### src/rtl/uop_sequencer.sv
`default_nettype none
// ============================================================================
// Module      : uop_sequencer
// Description : Expands one decoded instruction into 1..MAX_UOPS ordered uops
//               with ids, first/last flags and branch-queue allocation.
// Revision    : 1.0 - initial release
// ============================================================================
module uop_sequencer #(
    parameter int PW       = 64,
    parameter int MAX_UOPS = 4,
    parameter int ID_W     = 8,
    parameter int BQID_W   = 4,
    parameter int UIW      = $clog2(MAX_UOPS)
) (
    input  logic              clk,
    input  logic              rst,
    input  logic              in_valid,
    output logic              in_ready,
    input  logic [PW-1:0]     in_payload,
    input  logic [UIW:0]      in_nuops,
    input  logic              in_has_branch,
    input  logic [UIW-1:0]    in_branch_uop,
    output logic              out_valid,
    input  logic              out_ready,
    output logic [PW-1:0]     out_payload,
    output logic [UIW-1:0]    out_uop_idx,
    output logic              out_is_uop,
    output logic              out_is_uop_last,
    output logic [ID_W-1:0]   out_id,
    output logic [BQID_W-1:0] out_bqid,
    output logic              bq_push_valid,
    input  logic              bq_push_ready,
    input  logic [BQID_W-1:0] bq_bqid,
    output logic [ID_W-1:0]   bq_push_id,
    input  logic              squash_valid,
    input  logic [ID_W-1:0]   squash_id
);

    typedef enum logic [0:0] {
        S_IDLE = 1'b0,
        S_SEQ  = 1'b1
    } state_t;

    localparam logic [UIW:0] c_max_nuops = (UIW+1)'(MAX_UOPS);
    localparam logic [UIW:0] c_one_nuop  = (UIW+1)'(1);

    state_t              r_state;
    state_t              w_state_next;
    logic [PW-1:0]       r_payload;
    logic [UIW:0]        r_nuops;
    logic                r_has_branch;
    logic [UIW-1:0]      r_branch_uop;
    logic [UIW-1:0]      r_cnt;
    logic [ID_W-1:0]     r_id;

    logic                w_busy;
    logic                w_last;
    logic                w_is_br_uop;
    logic                w_is_multi;
    logic                w_out_valid;
    logic                w_fire;
    logic                w_in_ready;
    logic                w_accept;
    logic [UIW:0]        w_nuops_eff;

    assign w_busy      = (r_state == S_SEQ);
    assign w_last      = ({1'b0, r_cnt} == (r_nuops - c_one_nuop));
    assign w_is_br_uop = r_has_branch && (r_cnt == r_branch_uop);
    assign w_is_multi  = (r_nuops > c_one_nuop);

    // A branch uop may only leave once the branch queue can take its entry.
    assign w_out_valid = !rst && !squash_valid && w_busy && !(w_is_br_uop && !bq_push_ready);
    assign w_fire      = w_out_valid && out_ready;
    assign w_in_ready  = !rst && !squash_valid && (!w_busy || (w_fire && w_last));
    assign w_accept    = in_valid && w_in_ready;

    always_comb begin
        w_nuops_eff = in_nuops;
        if (in_nuops == '0) begin
            w_nuops_eff = c_one_nuop;
        end else if (in_nuops > c_max_nuops) begin
            w_nuops_eff = c_max_nuops;
        end
    end

    always_ff @(posedge clk) begin
        if (rst) begin
            r_state <= S_IDLE;
        end else begin
            r_state <= w_state_next;
        end
    end

    always_comb begin
        w_state_next = r_state;
        if (squash_valid) begin
            w_state_next = S_IDLE;
        end else if (w_accept) begin
            w_state_next = S_SEQ;
        end else if (w_fire && w_last) begin
            w_state_next = S_IDLE;
        end
    end

    always_ff @(posedge clk) begin
        if (rst) begin
            r_payload    <= '0;
            r_nuops      <= '0;
            r_has_branch <= 1'b0;
            r_branch_uop <= '0;
            r_cnt        <= '0;
            r_id         <= '0;
        end else if (squash_valid) begin
            r_cnt <= '0;
            r_id  <= squash_id + 1'b1;
        end else begin
            if (w_fire) begin
                r_id <= r_id + 1'b1;
                if (!w_last) begin
                    r_cnt <= r_cnt + 1'b1;
                end
            end
            // Acceptance overrides the counter update of a coincident last-uop fire.
            if (w_accept) begin
                r_payload    <= in_payload;
                r_nuops      <= w_nuops_eff;
                r_has_branch <= in_has_branch;
                r_branch_uop <= in_branch_uop;
                r_cnt        <= '0;
            end
        end
    end

    assign in_ready        = w_in_ready;
    assign out_valid       = w_out_valid;
    assign out_payload     = rst ? '0 : r_payload;
    assign out_uop_idx     = rst ? '0 : r_cnt;
    assign out_is_uop      = !rst && w_is_multi;
    assign out_is_uop_last = !rst && w_is_multi && w_last;
    assign out_id          = rst ? '0 : r_id;
    assign out_bqid        = (!rst && w_busy && w_is_br_uop) ? bq_bqid : '0;
    assign bq_push_valid   = w_fire && w_is_br_uop;
    assign bq_push_id      = out_id;

endmodule
`default_nettype wire
### config.mk
export PLATFORM = asap7
export DESIGN_NAME = uop_sequencer
export DESIGN_NICKNAME = d
export VERILOG_FILES = /design/src/rtl/uop_sequencer.sv
export SDC_FILE = /design/constraint.sdc
export NUM_CORES = 1
export LEC_CHECK = 0
export BUFFER_PORTS_ARGS = -buffer_cell BUFx2_ASAP7_75t_R
export CORE_AREA = 1.5 1.5 12.4 12.6
export CORNER = TC
export CTS_BUF_LIST = BUFx4_ASAP7_75t_R
export CTS_CLUSTER_SIZE = 25
export DETAILED_ROUTE_END_ITERATION = 8
export DIE_AREA = 0 0 13.9 14.1
export MAX_ROUTING_LAYER = M5
export PLACE_DENSITY = 0.81
export SKIP_CTS_REPAIR_TIMING = 1
export SYNTH_ARGS = -nofsm -noshare
export SYNTH_HDL_FRONTEND = slang
export SYNTH_SLANG_ARGS = --single-unit
export TNS_END_PERCENT = 100
### constraint.sdc
# times in ps, capacitances in fF
create_clock -name clk -period 400 [get_ports clk]
set_input_delay 80 -clock clk [delete_from_list [all_inputs] [get_ports clk]]
set_output_delay 80 -clock clk [all_outputs]
set_load 1 [all_outputs]
* Yosys cells after proc, flatten, opt, wreduce, memory -nomap -nowiden
Cells that the tools add are included.
** Operators by class
- Add/sub/neg operators :: 4
- Order comparisons :: 2
- Equal/unequal tests :: 2
- Muxes and demuxes :: 10
- Bitwise operators :: 2
- Reduce and logical (&&, ||, !) cells :: 27
** Operators with widths (number)
- $mux 64 :: 1
- $mux 8 :: 3
- $add 8x1->8 const B :: 2
- $logic_and 1x1->1 :: 14
- $mux 3 :: 2
- $logic_not 1->1 :: 5
- $mux 4 :: 1
- $reduce_and 2->1 :: 2
- $reduce_bool 2->1 :: 2
- $eq 2x3->1 :: 1
- $gt 3x1->1 const B :: 1
- $gt 3x3->1 const B :: 1
- $logic_not 3->1 :: 1
- $reduce_or 3->1 :: 1
- $sub 3x1->3 const B :: 1
- $add 2x1->2 const B :: 1
- $eq 2x2->1 :: 1
- $mux 1 :: 2
- $mux 2 :: 1
- $not 1->1 :: 2
- $reduce_or 2->1 :: 1
- $logic_or 1x1->1 :: 1
** Storage, ports and cells
- Register bits :: 81
- Output and inout bits :: 91
- Word-level logic and storage cells :: 54

* Longest topological paths before layout
Gate-level depths: netlist of run 1.
- Word-level depth :: 11
- Depth in mapped cells :: 8
- Mapped depth without buffers :: 6

* Least setup slack after synthesis of run 1
OpenSTA, ideal clock, no wires.
- Path type :: input -> output
- Start :: input rst
- End :: output out_id[0]
- Arrival :: 239.1 ps
- Required time :: 320.0 ps
- Slack :: 80.9 ps
- Stages on the path :: 5
- Path buffers :: 4
- Cells stage by stage :: BUFx2 -> BUFx2 -> BUFx2 -> NOR2x1 -> BUFx2
** On the way
- Cells in the longest elaborated chain, start to end :: 1
** RTL lines
- start, declared :: line 16 : input logic rst,
- $mux 8 :: line 140 : assign out_id = rst ? '0 : r_id;
- end, declared :: line 29 : output logic [ID_W-1:0] out_id,
No other way between the ends.

* Final worst setup path of run 1
- Start :: register r_cnt[0]
- End :: output in_ready
** On the way
- Cells in the longest elaborated chain, start to end :: 9
** RTL lines
- start, declared :: line 53 : logic [UIW-1:0] r_cnt;
- start signal, assigned :: line 120 : r_cnt <= r_cnt + 1'b1;
- $eq 2x2->1 :: line 68 : assign w_is_br_uop = r_has_branch && (r_cnt == r_branch_uop);
- $logic_and 1x1->1 :: line 68
- $logic_and 1x1->1 :: line 72 : assign w_out_valid = !rst && !squash_valid && w_busy && !(w_is_br_uop && !bq_push_ready);
- $logic_not 1->1 :: line 72
- $logic_and 1x1->1 :: line 72
- $logic_and 1x1->1 :: line 73 : assign w_fire = w_out_valid && out_ready;
- $logic_and 1x1->1 * :: line 74 : assign w_in_ready = !rst && !squash_valid && (!w_busy || (w_fire && w_last));
- $logic_or 1x1->1 * :: line 74
- $logic_and 1x1->1 * :: line 74
- end, declared :: line 18 : output logic in_ready,
Mark *: on every way between the ends. The rest lies on a longest branch, timed or not.

==> results of run 1 <==
## worst max path at each step
| stage | start | end | slack, ps |
|---|---|---|---|
| 2_1_floorplan | rst | out_id[0] | 81 |
| 3_3_place_gp | rst | out_bqid[3] | 49 |
| 3_5_place_dp | rst | out_bqid[3] | 49 |
| 4_1_cts | r_cnt[0]$_SDFFE_PP0P_ | in_ready | -14 |
| 5_1_grt | r_cnt[0]$_SDFFE_PP0P_ | in_ready | 3 |
| 6_report | r_cnt[0]$_SDFFE_PP0P_ | in_ready | 10 |
## cell families (layout without fill, tap and decap cells)
logic type,after synthesis,after routing,share of synthesized area
simple gates,135,135,0.2013
compound gates,165,165,0.2941
buf+inv,63,226,0.07992
flops,81,81,0.3947
xor+xnor,11,11,0.02997
## power by group through the flow
stage,Combinational (mW),Sequential (mW),Clock [mW]
global placement,0.0735,0.268,0
floorplan,0.0512,0.268,0
CTS,0.0747,0.258,0.131
global route,0.0786,0.259,0.137
detailed placement,0.0744,0.268,0
finish,0.0749,0.258,0.130
## critical path: cells and delay by family, from the launching register on
family	cells	cell delay (ps)
compound gates	3	79
simple gates	1	48
flops	1	76
buf+inv	2	44
## cells in the final DEF (no fill, tap or decap), types with 3 or more instances in the layout
cell type	n
AND2x2	12
AND3x1	14
AND4x1	3
AO21x1	58
AO21x2	10
AOI211x1	4
AOI21x1	3
BUFx2	177
BUFx3	13
BUFx4	9
BUFx6f	4
DFFHQNx1	79
INVx1	15
INVx2	4
NAND2x1	12
NOR2x1	81
OA211x2	68
OA21x2	14
OAI21x1	3
OR2x2	6
XNOR2x2	7
## flip-flops by register name, summed over array words and instances (netlist names)
register,cells
r_payload,64
r_id,8
r_nuops,3
r_branch_uop,2
r_cnt,2
r_has_branch,1
r_state,1
## layer usage
| layer | part of all wire | vias up | GRT usage |
|---|---|---|---|
| M6 | 0 | 0 | - |
| M5 | 0.084 | 0 | 0.04508 |
| M3 | 0.43 | 388 | 0.1618 |
| M1 | - | 1893 | - |
| M2 | 0.35 | 2497 | 0.1769 |
| M7 | 0 | - | - |
| M4 | 0.14 | 117 | 0.05352 |
## cell usage after synthesis
cell / count / share of area
XNOR2x1: 2 / 0.0058
OR3x1: 1 / 0.0015
NAND3x1: 1 / 0.0027
AOI21x1: 3 / 0.0058
NOR2x2: 1 / 0.0024
OR4x1: 2 / 0.0034
XNOR2x2: 7 / 0.019
OA211x2: 68 / 0.13
AO21x2: 10 / 0.017
DFFHQNx1: 81 / 0.39
OAI21x1: 3 / 0.0058
AO21x1: 58 / 0.085
BUFx2: 38 / 0.046
AOI211x1: 4 / 0.012
AND2x2: 12 / 0.018
AND3x1: 15 / 0.022
AO32x1: 1 / 0.0019
NAND2x1: 12 / 0.018
BUFx6f: 9 / 0.022
AOI221x1: 1 / 0.0034
OR2x2: 6 / 0.0088
XOR2x2: 2 / 0.0054
AO22x1: 1 / 0.0022
NOR2x1: 81 / 0.12
AND5x1: 1 / 0.0019
AOI22x1: 2 / 0.0049
OA21x2: 14 / 0.024
AND4x1: 3 / 0.0051
INVx1: 16 / 0.012
## final cells by class
cell class              instances  share of cell area
multi-input cells             311              0.4239
flip-flops and latches         81              0.3177
repair buffers                195              0.1992
well taps                      80             0.03134
clock buffers                   9             0.01234
inverters                      16            0.009598
clock inverters                 6            0.005877
==> out/metrics.cfg, run 1 <==
[outcome]
status = finished, final reports clean

[yosys]
yosys_warnings = 1
synth_area_sq_um = 59.84
postSynthAreaPerCell_sq_um = 0.1315
synth-seq-cells = 81
synth_cell_types = 29
synth_nets = 543
yosysSeqAreaShare = 0.3947
syn-instance-count = 455

[drt]
routedWlPerCell_um = 2.140
drc = 0
dr.pass1.iters = 4
ant_nets = 0
wl_m4_um = 203
routed-wl-m3_um = 647
vias_per_cell = 7.013
finalWirelength_mm = 1.494
drt_iter0_markers = 143
drt-m2-wl_um = 517
via_count = 4895

[grt]
grt_pass1_vias = 4673
grt_max_degree = 84
grt_pass1_wl_mm = 2.249
track_usage = 0.1150
overflow = 0

[die]
start_util = 0.5104
dieArea_sq_um = 196.0
die_w_um = 13.90
std_cell_rows = 40
io_pins = 179
die_h_um = 14.10
core_sq_um = 117.2

[power_and_ir_drop]
power_frac_clock = 0.280
power_leakage_nw = 75.70
power_density_nw_per_um2 = 6214
power_frac_seq = 0.558
ir_drop_mv = 3.308
p_sw_mw = 0.1257
internal-power_mw = 0.3367
total_power_mw = 0.4625
power_frac_comb = 0.162
switching_share = 0.2718

[timing]
setup_tns_ps = 0
final_min_period_over_clock_period = 0.9751
timing.hold.ws_ps = 39.32
skew_ps = 3.530
max_freq_mhz = 2564
hold_violations = 0
post-route-min-period_ps = 390.0
maxSlewHeadroom = 0.5058
finalWorstSetupSlack_ps = 9.963
rsz0062_at_grt = false
finalSetupViolations = 0
worstMarginPinSlew_ps = 158.1
maxSlewViolCount = 0

[clock_network]
clk_latency_ps = 63
clkSinkCount = 81
htreeDepth = 3
tritoncts = done
cts.clk_slew.worst_paths_ps = 25
cts_buffer_depth = 2
cts_buffers = 9
clockRootBuffer = BUFx4

[final_layout]
postLayoutCellArea_sq_um = 74.43
area_growth_pct = 24.39
ff_latch_area_sq_um = 23.65
fillers = 614
antenna_cells = 0
fin_util = 0.6350
nets = 702
final_cells = 698
multiInputGateArea_sq_um = 31.55
drive_gt1_frac = 0.5405

[setup_path]
required_ps = 320
timing.rr.start = r_cnt[0]$_SDFFE_PP0P_
crit_slowest_cell = DFFHQNx2
endpoint_kind = output port
arrival_ps = 310
crit_path_cell_trace = INVx1 -> AND5x1 -> AO21x1 -> OA21x2 -> OA21x2 -> BUFx2
crit_type = reg2out
critPathMostFrequentCell = OA21x2
cpPeakStageDelay_ps = 76
reg2reg_to = r_payload[0]$_SDFFE_PP0P_
cp-start-kind = flip-flop
reg2reg_slack_ps = 43
rr_worst_depth = 8
critPathMaxFanout = 5

[hold_path]
holdPathEnd = r_nuops[1]$_SDFFE_PP0P_
min_path_type = in2reg
min_path_cells = 3
min_from = in_nuops[1]

[place]
gp_congestion = 0.5837
place_inst = 677
io_buffers = 178
place_ws_ps = 49.11
place_area_sq_um = 72.40
dp_hpwl_mm = 1.118

[run]
cap_violations = 0

Power figures use the tool's default switching activity.
==> run 2: changes to the inputs <==
==> constraint.sdc (replaced) <==
# times in ps, capacitances in fF
create_clock -name clk -period 400 [get_ports clk]
set_input_delay 80 -clock clk [delete_from_list [all_inputs] [get_ports clk]]
set_output_delay 80 -clock clk [all_outputs]
set_load 2 [all_outputs]
==> out/metrics.cfg, run 2 (synthesized netlist as in run 1, its figures left out) <==
[final_layout]
area_growth_pct = 24.49
drive_gt1_frac = 0.5390
ff_latch_area_sq_um = 23.65
reg_top3 = r_payload: 64 flops, r_id: 8 flops, r_nuops: 3 flops
top_register = r_payload
final_common_cell = BUFx2
antenna_cells = 0
largest_reg_flops = 64
most-common-layout-cells = BUFx2, NOR2x1, DFFHQNx1
final_cells = 696
nets = 699
fillers = 623
multiInputGateArea_sq_um = 31.55

[power_and_ir_drop]
total_power_mw = 0.4755
power_frac_seq = 0.543
switching_share = 0.2796
internal-power_mw = 0.3425
power_density_nw_per_um2 = 6384
power_leakage_nw = 75.19
power_frac_comb = 0.162
ir_drop_mv = 3.025
p_sw_mw = 0.1330
power_frac_clock = 0.296

[die]
std_cell_rows = 40
io_pins = 179
die_w_um = 13.90
die_h_um = 14.10
dieArea_sq_um = 196.0
start_util = 0.5104
core_sq_um = 117.2

[drt]
routedWlPerCell_um = 2.126
wl_m4_um = 206
ant_nets = 0
via_count = 4849
drt-m2-wl_um = 520
routed-wl-m3_um = 626
drc = 0
drt_iter0_markers = 190
dr.pass1.iters = 4
vias_per_cell = 6.967
finalWirelength_mm = 1.480

[grt]
grt_pass1_vias = 4579
track_usage = 0.1145
grt_pass1_wl_mm = 2.236
overflow = 0
grt_max_degree = 84

[hold_path]
min_path_cells = 3
min_path_type = in2reg
holdPathEnd = r_nuops[1]$_SDFFE_PP0P_
min_from = in_nuops[1]

[clock_network]
tritoncts = done
clkSinkCount = 81
cts_buffer_depth = 2
clk_latency_ps = 64
clockRootBuffer = BUFx4
cts_buffers = 9
cts.clk_slew.worst_paths_ps = 25
htreeDepth = 3

[setup_path]
rr_worst_depth = 7
required_ps = 320
crit_type = reg2out
crit_slowest_cell = DFFHQNx2
timing.rr.start = r_cnt[0]$_SDFFE_PP0P_
endpoint_kind = output port
critPathMostFrequentCell = OA21x2
crit_path_cell_trace = INVx1 -> AND5x1 -> AO21x1 -> OA21x2 -> OA21x2 -> BUFx2
reg2reg_slack_ps = 37
cpPeakStageDelay_ps = 77
critPathMaxFanout = 5
arrival_ps = 311
cp-start-kind = flip-flop
crit_start = r_cnt[0]$_SDFFE_PP0P_
reg2reg_to = r_payload[6]$_SDFFE_PP0P_

[place]
io_buffers = 178
gp_congestion = 0.5915
dp_hpwl_mm = 1.074
place_inst = 675

[run]
cap_violations = 0

[timing]
final_min_period_over_clock_period = 0.9764
maxSlewHeadroom = 0.3592
finalSetupViolations = 0
timing.hold.ws_ps = 37.99
skew_ps = 4.536
worstMarginPinSlew_ps = 205.1
maxSlewViolCount = 0
max_freq_mhz = 2560
setup_tns_ps = 0
post-route-min-period_ps = 390.6
hold_violations = 0

[outcome]
status = finished, final reports clean

-- run 2: power by group through the flow --
stage	registers [mW]	logic, mW	clock network [mW]
after CTS	0.258	0.0767	0.142
after floorplan	0.268	0.0538	0
after global placement	0.268	0.0758	0
final	0.258	0.0769	0.141
after global routing	0.258	0.0807	0.151
after detailed placement	0.268	0.0764	0
-- run 2: worst max path at each step --
| stage | slack [ps] | cells past startpoint | to |
|---|---|---|---|
| 5_1_grt | -0.2 | 6 | in_ready |
| 4_1_cts | -16 | 6 | in_ready |
| 6_report | 9 | 6 | in_ready |
| 2_1_floorplan | 72 | 5 | out_id[0] |
| 3_3_place_gp | 56 | 7 | in_ready |
| 3_5_place_dp | 52 | 6 | out_bqid[1] |
-- run 2: cell type report --
type	instances	share of cell area
multi-input cells	311	0.4236
inverters	16	0.009591
clock inverters	6	0.009591
well taps	80	0.03132
clock buffers	10	0.01370
repair buffers	192	0.1948
flip-flops and latches	81	0.3175
-- run 2: layer usage --
metal | global-route usage | share of wire
M6 | - | 0
M4 | 0.05532 | 0.14
M5 | 0.04863 | 0.085
M3 | 0.1529 | 0.42
M7 | - | 0
M2 | 0.1805 | 0.35
-- run 2: through the flow --
| stage | utilization | area [sq um] | setup slack, ps |
|---|---|---|---|
| 2_1_floorplan | - | 59.84 | 71.91 |
| 3_3_place_gp | 0.6157 | 72.17 | 56.06 |
| 3_5_place_dp | 0.6157 | 72.17 | 52.19 |
| 4_1_cts | 0.6305 | 73.91 | -16.39 |
| 5_1_grt | 0.6354 | 74.49 | -0.2020 |
| 6_report | 0.6354 | 74.49 | 9.432 |
-- run 2: critical path: cells and delay by family (launching register included) --
kind,cells,cell delay [ps]
AND/OR/NAND/NOR,1,48
buffers and inverters,2,46
AO/OA/AOI/OAI,3,75
flip-flops,1,77
==> run 3: changes to the inputs <==
Settings changed: CELL_PAD_IN_SITES_DETAIL_PLACEMENT from default to 1, CELL_PAD_IN_SITES_GLOBAL_PLACEMENT from default to 2, CORE_AREA 1.5 1.5 12.4 12.6 to 1.5 1.5 15.3 15.5, DIE_AREA 0 0 13.9 14.1 to 0 0 16.8 17, GPL_TIMING_DRIVEN from default to 0, PLACE_DENSITY 0.81 to 0.82.
==> out/metrics.cfg, run 3 (synthesized netlist as in run 1, its figures left out) <==
[drt]
ant_nets = 0
vias_per_cell = 6.592
drt_iter0_markers = 78
via_count = 5003
finalWirelength_mm = 1.765
drc = 0
routedWlPerCell_um = 2.325
drt-m2-wl_um = 688
dr.pass1.iters = 3
routed-wl-m3_um = 779
wl_m4_um = 171

[final_layout]
reg_top3 = r_payload: 64 flops, r_id: 8 flops, r_nuops: 3 flops
drive_gt1_frac = 0.5662
area_growth_pct = 30.68
largest_reg_flops = 64
fillers = 1238
top_register = r_payload
most-common-layout-cells = BUFx2, NOR2x1, DFFHQNx1
final_common_cell = BUFx2
fin_util = 0.4124
antenna_cells = 0
nets = 741

[run]
cap_violations = 0

[clock_network]
cts_buffer_depth = 2
cts.clk_slew.worst_paths_ps = 24
tritoncts = done
cts_buffers = 9
htreeDepth = 3
clk_latency_ps = 64
clkSinkCount = 81
clockRootBuffer = BUFx4

[timing]
hold_violations = 0
finalSetupViolations = 0
maxSlewHeadroom = 0.7306
worstMarginPinSlew_ps = 86.19
skew_ps = 3.918
setup_tns_ps = 0
post-route-min-period_ps = 388.6
final_min_period_over_clock_period = 0.9714
maxSlewViolCount = 0
max_freq_mhz = 2574
rsz0062_at_grt = false

[power_and_ir_drop]
power_density_nw_per_um2 = 6114
power_leakage_nw = 80.65
ir_drop_mv = 1.467

[die]
core_sq_um = 189.6
std_cell_rows = 51
die_h_um = 17
start_util = 0.3156
io_pins = 179
die_w_um = 16.80
dieArea_sq_um = 285.6

[setup_path]
critPathMaxFanout = 3
cp-start-kind = flip-flop
required_ps = 320
crit_type = reg2out
endpoint_kind = output port
arrival_ps = 309

[grt]
grt_pass1_wl_mm = 2.676
globalRoutem4Util = 0.03768
top_usage_layer = M2
grtUsagem3 = 0.1382
m2_usage = 0.1551
grt_pass1_vias = 5108
track_usage = 0.09671
grt_max_degree = 14
overflow = 0

[outcome]
status = finished, final reports clean

[place]
io_buffers = 178
gp_congestion = 0.5809
dp_hpwl_mm = 1.376

[hold_path]
min_path_type = in2reg

-- run 3: cell types whose count changed in the layout (fill, tap and decap cells not counted), sizes merged --
cell	change
BUF	+42
CKINVDC	-1
-- run 3: per-layer routing --
layer	share of wire	up-vias
M7	0	-
M6	0	0
M5	0.071	0
M4	0.097	108
M3	0.44	282
M2	0.39	2642
M1	-	1971
-- run 3: final timing paths --
path	slack, ps	depth (start not counted)	start	to
worst min register to register	66	1	r_has_branch$_SDFFE_PP0P_	r_has_branch$_SDFFE_PP0P_
worst min-delay path	39	3	in_nuops[1]	r_nuops[1]$_SDFFE_PP0P_
worst max register to register	39	9	r_cnt[0]$_SDFFE_PP0P_	r_nuops[2]$_SDFFE_PP0P_
worst max-delay path	11	7	r_cnt[1]$_SDFFE_PP0P_	in_ready
-- run 3: layout make-up --
| class | instances | area, sq um | share of cell area |
|---|---|---|---|
| clock buffers | 10 | 1.021 | 0.01305 |
| clock inverters | 5 | 0.3937 | 0.005034 |
| plain buffers | 47 | 4.082 | 0.05221 |
| inverters | 16 | 0.6998 | 0.008950 |
| well taps | 102 | 2.974 | 0.03804 |
| repair buffers | 187 | 13.82 | 0.1768 |
| multi-input cells | 311 | 31.55 | 0.4035 |
| flip-flops and latches | 81 | 23.65 | 0.3024 |
-- run 3: where the power goes --
group	total, mW	internal (mW)	switching (mW)	leakage [nW]
logic	0.0833	0.0424	0.0409	61.0
registers	0.258	0.252	0.00620	18.1
clock network	0.137	0.0504	0.0863	1.63
total	0.478	0.345	0.133	80.6
-- run 3: stage by stage --
step	power (mW)	hold WS, ps	setup slack, ps	std cells	area, sq um
CTS	0.4811	35.90	-24.82	750	77.20
global route	0.4926	35.15	0.5919	759	78.19
detailed placement	0.3516	66.27	12.78	735	75.79
global placement	0.3506	65.20	10.83	735	75.79
floorplan	0.3213	61.81	71.91	455	59.84
finish	0.4781	38.50	11.44	759	78.19
-- run 3: critical path: stages, from the launching register on --
cell	delay, ps
DFFHQNx2	72
BUFx6f	25
INVx1	10
AND5x1	39
AO21x1	25
OA21x2	27
OA21x2	23
BUFx2	22
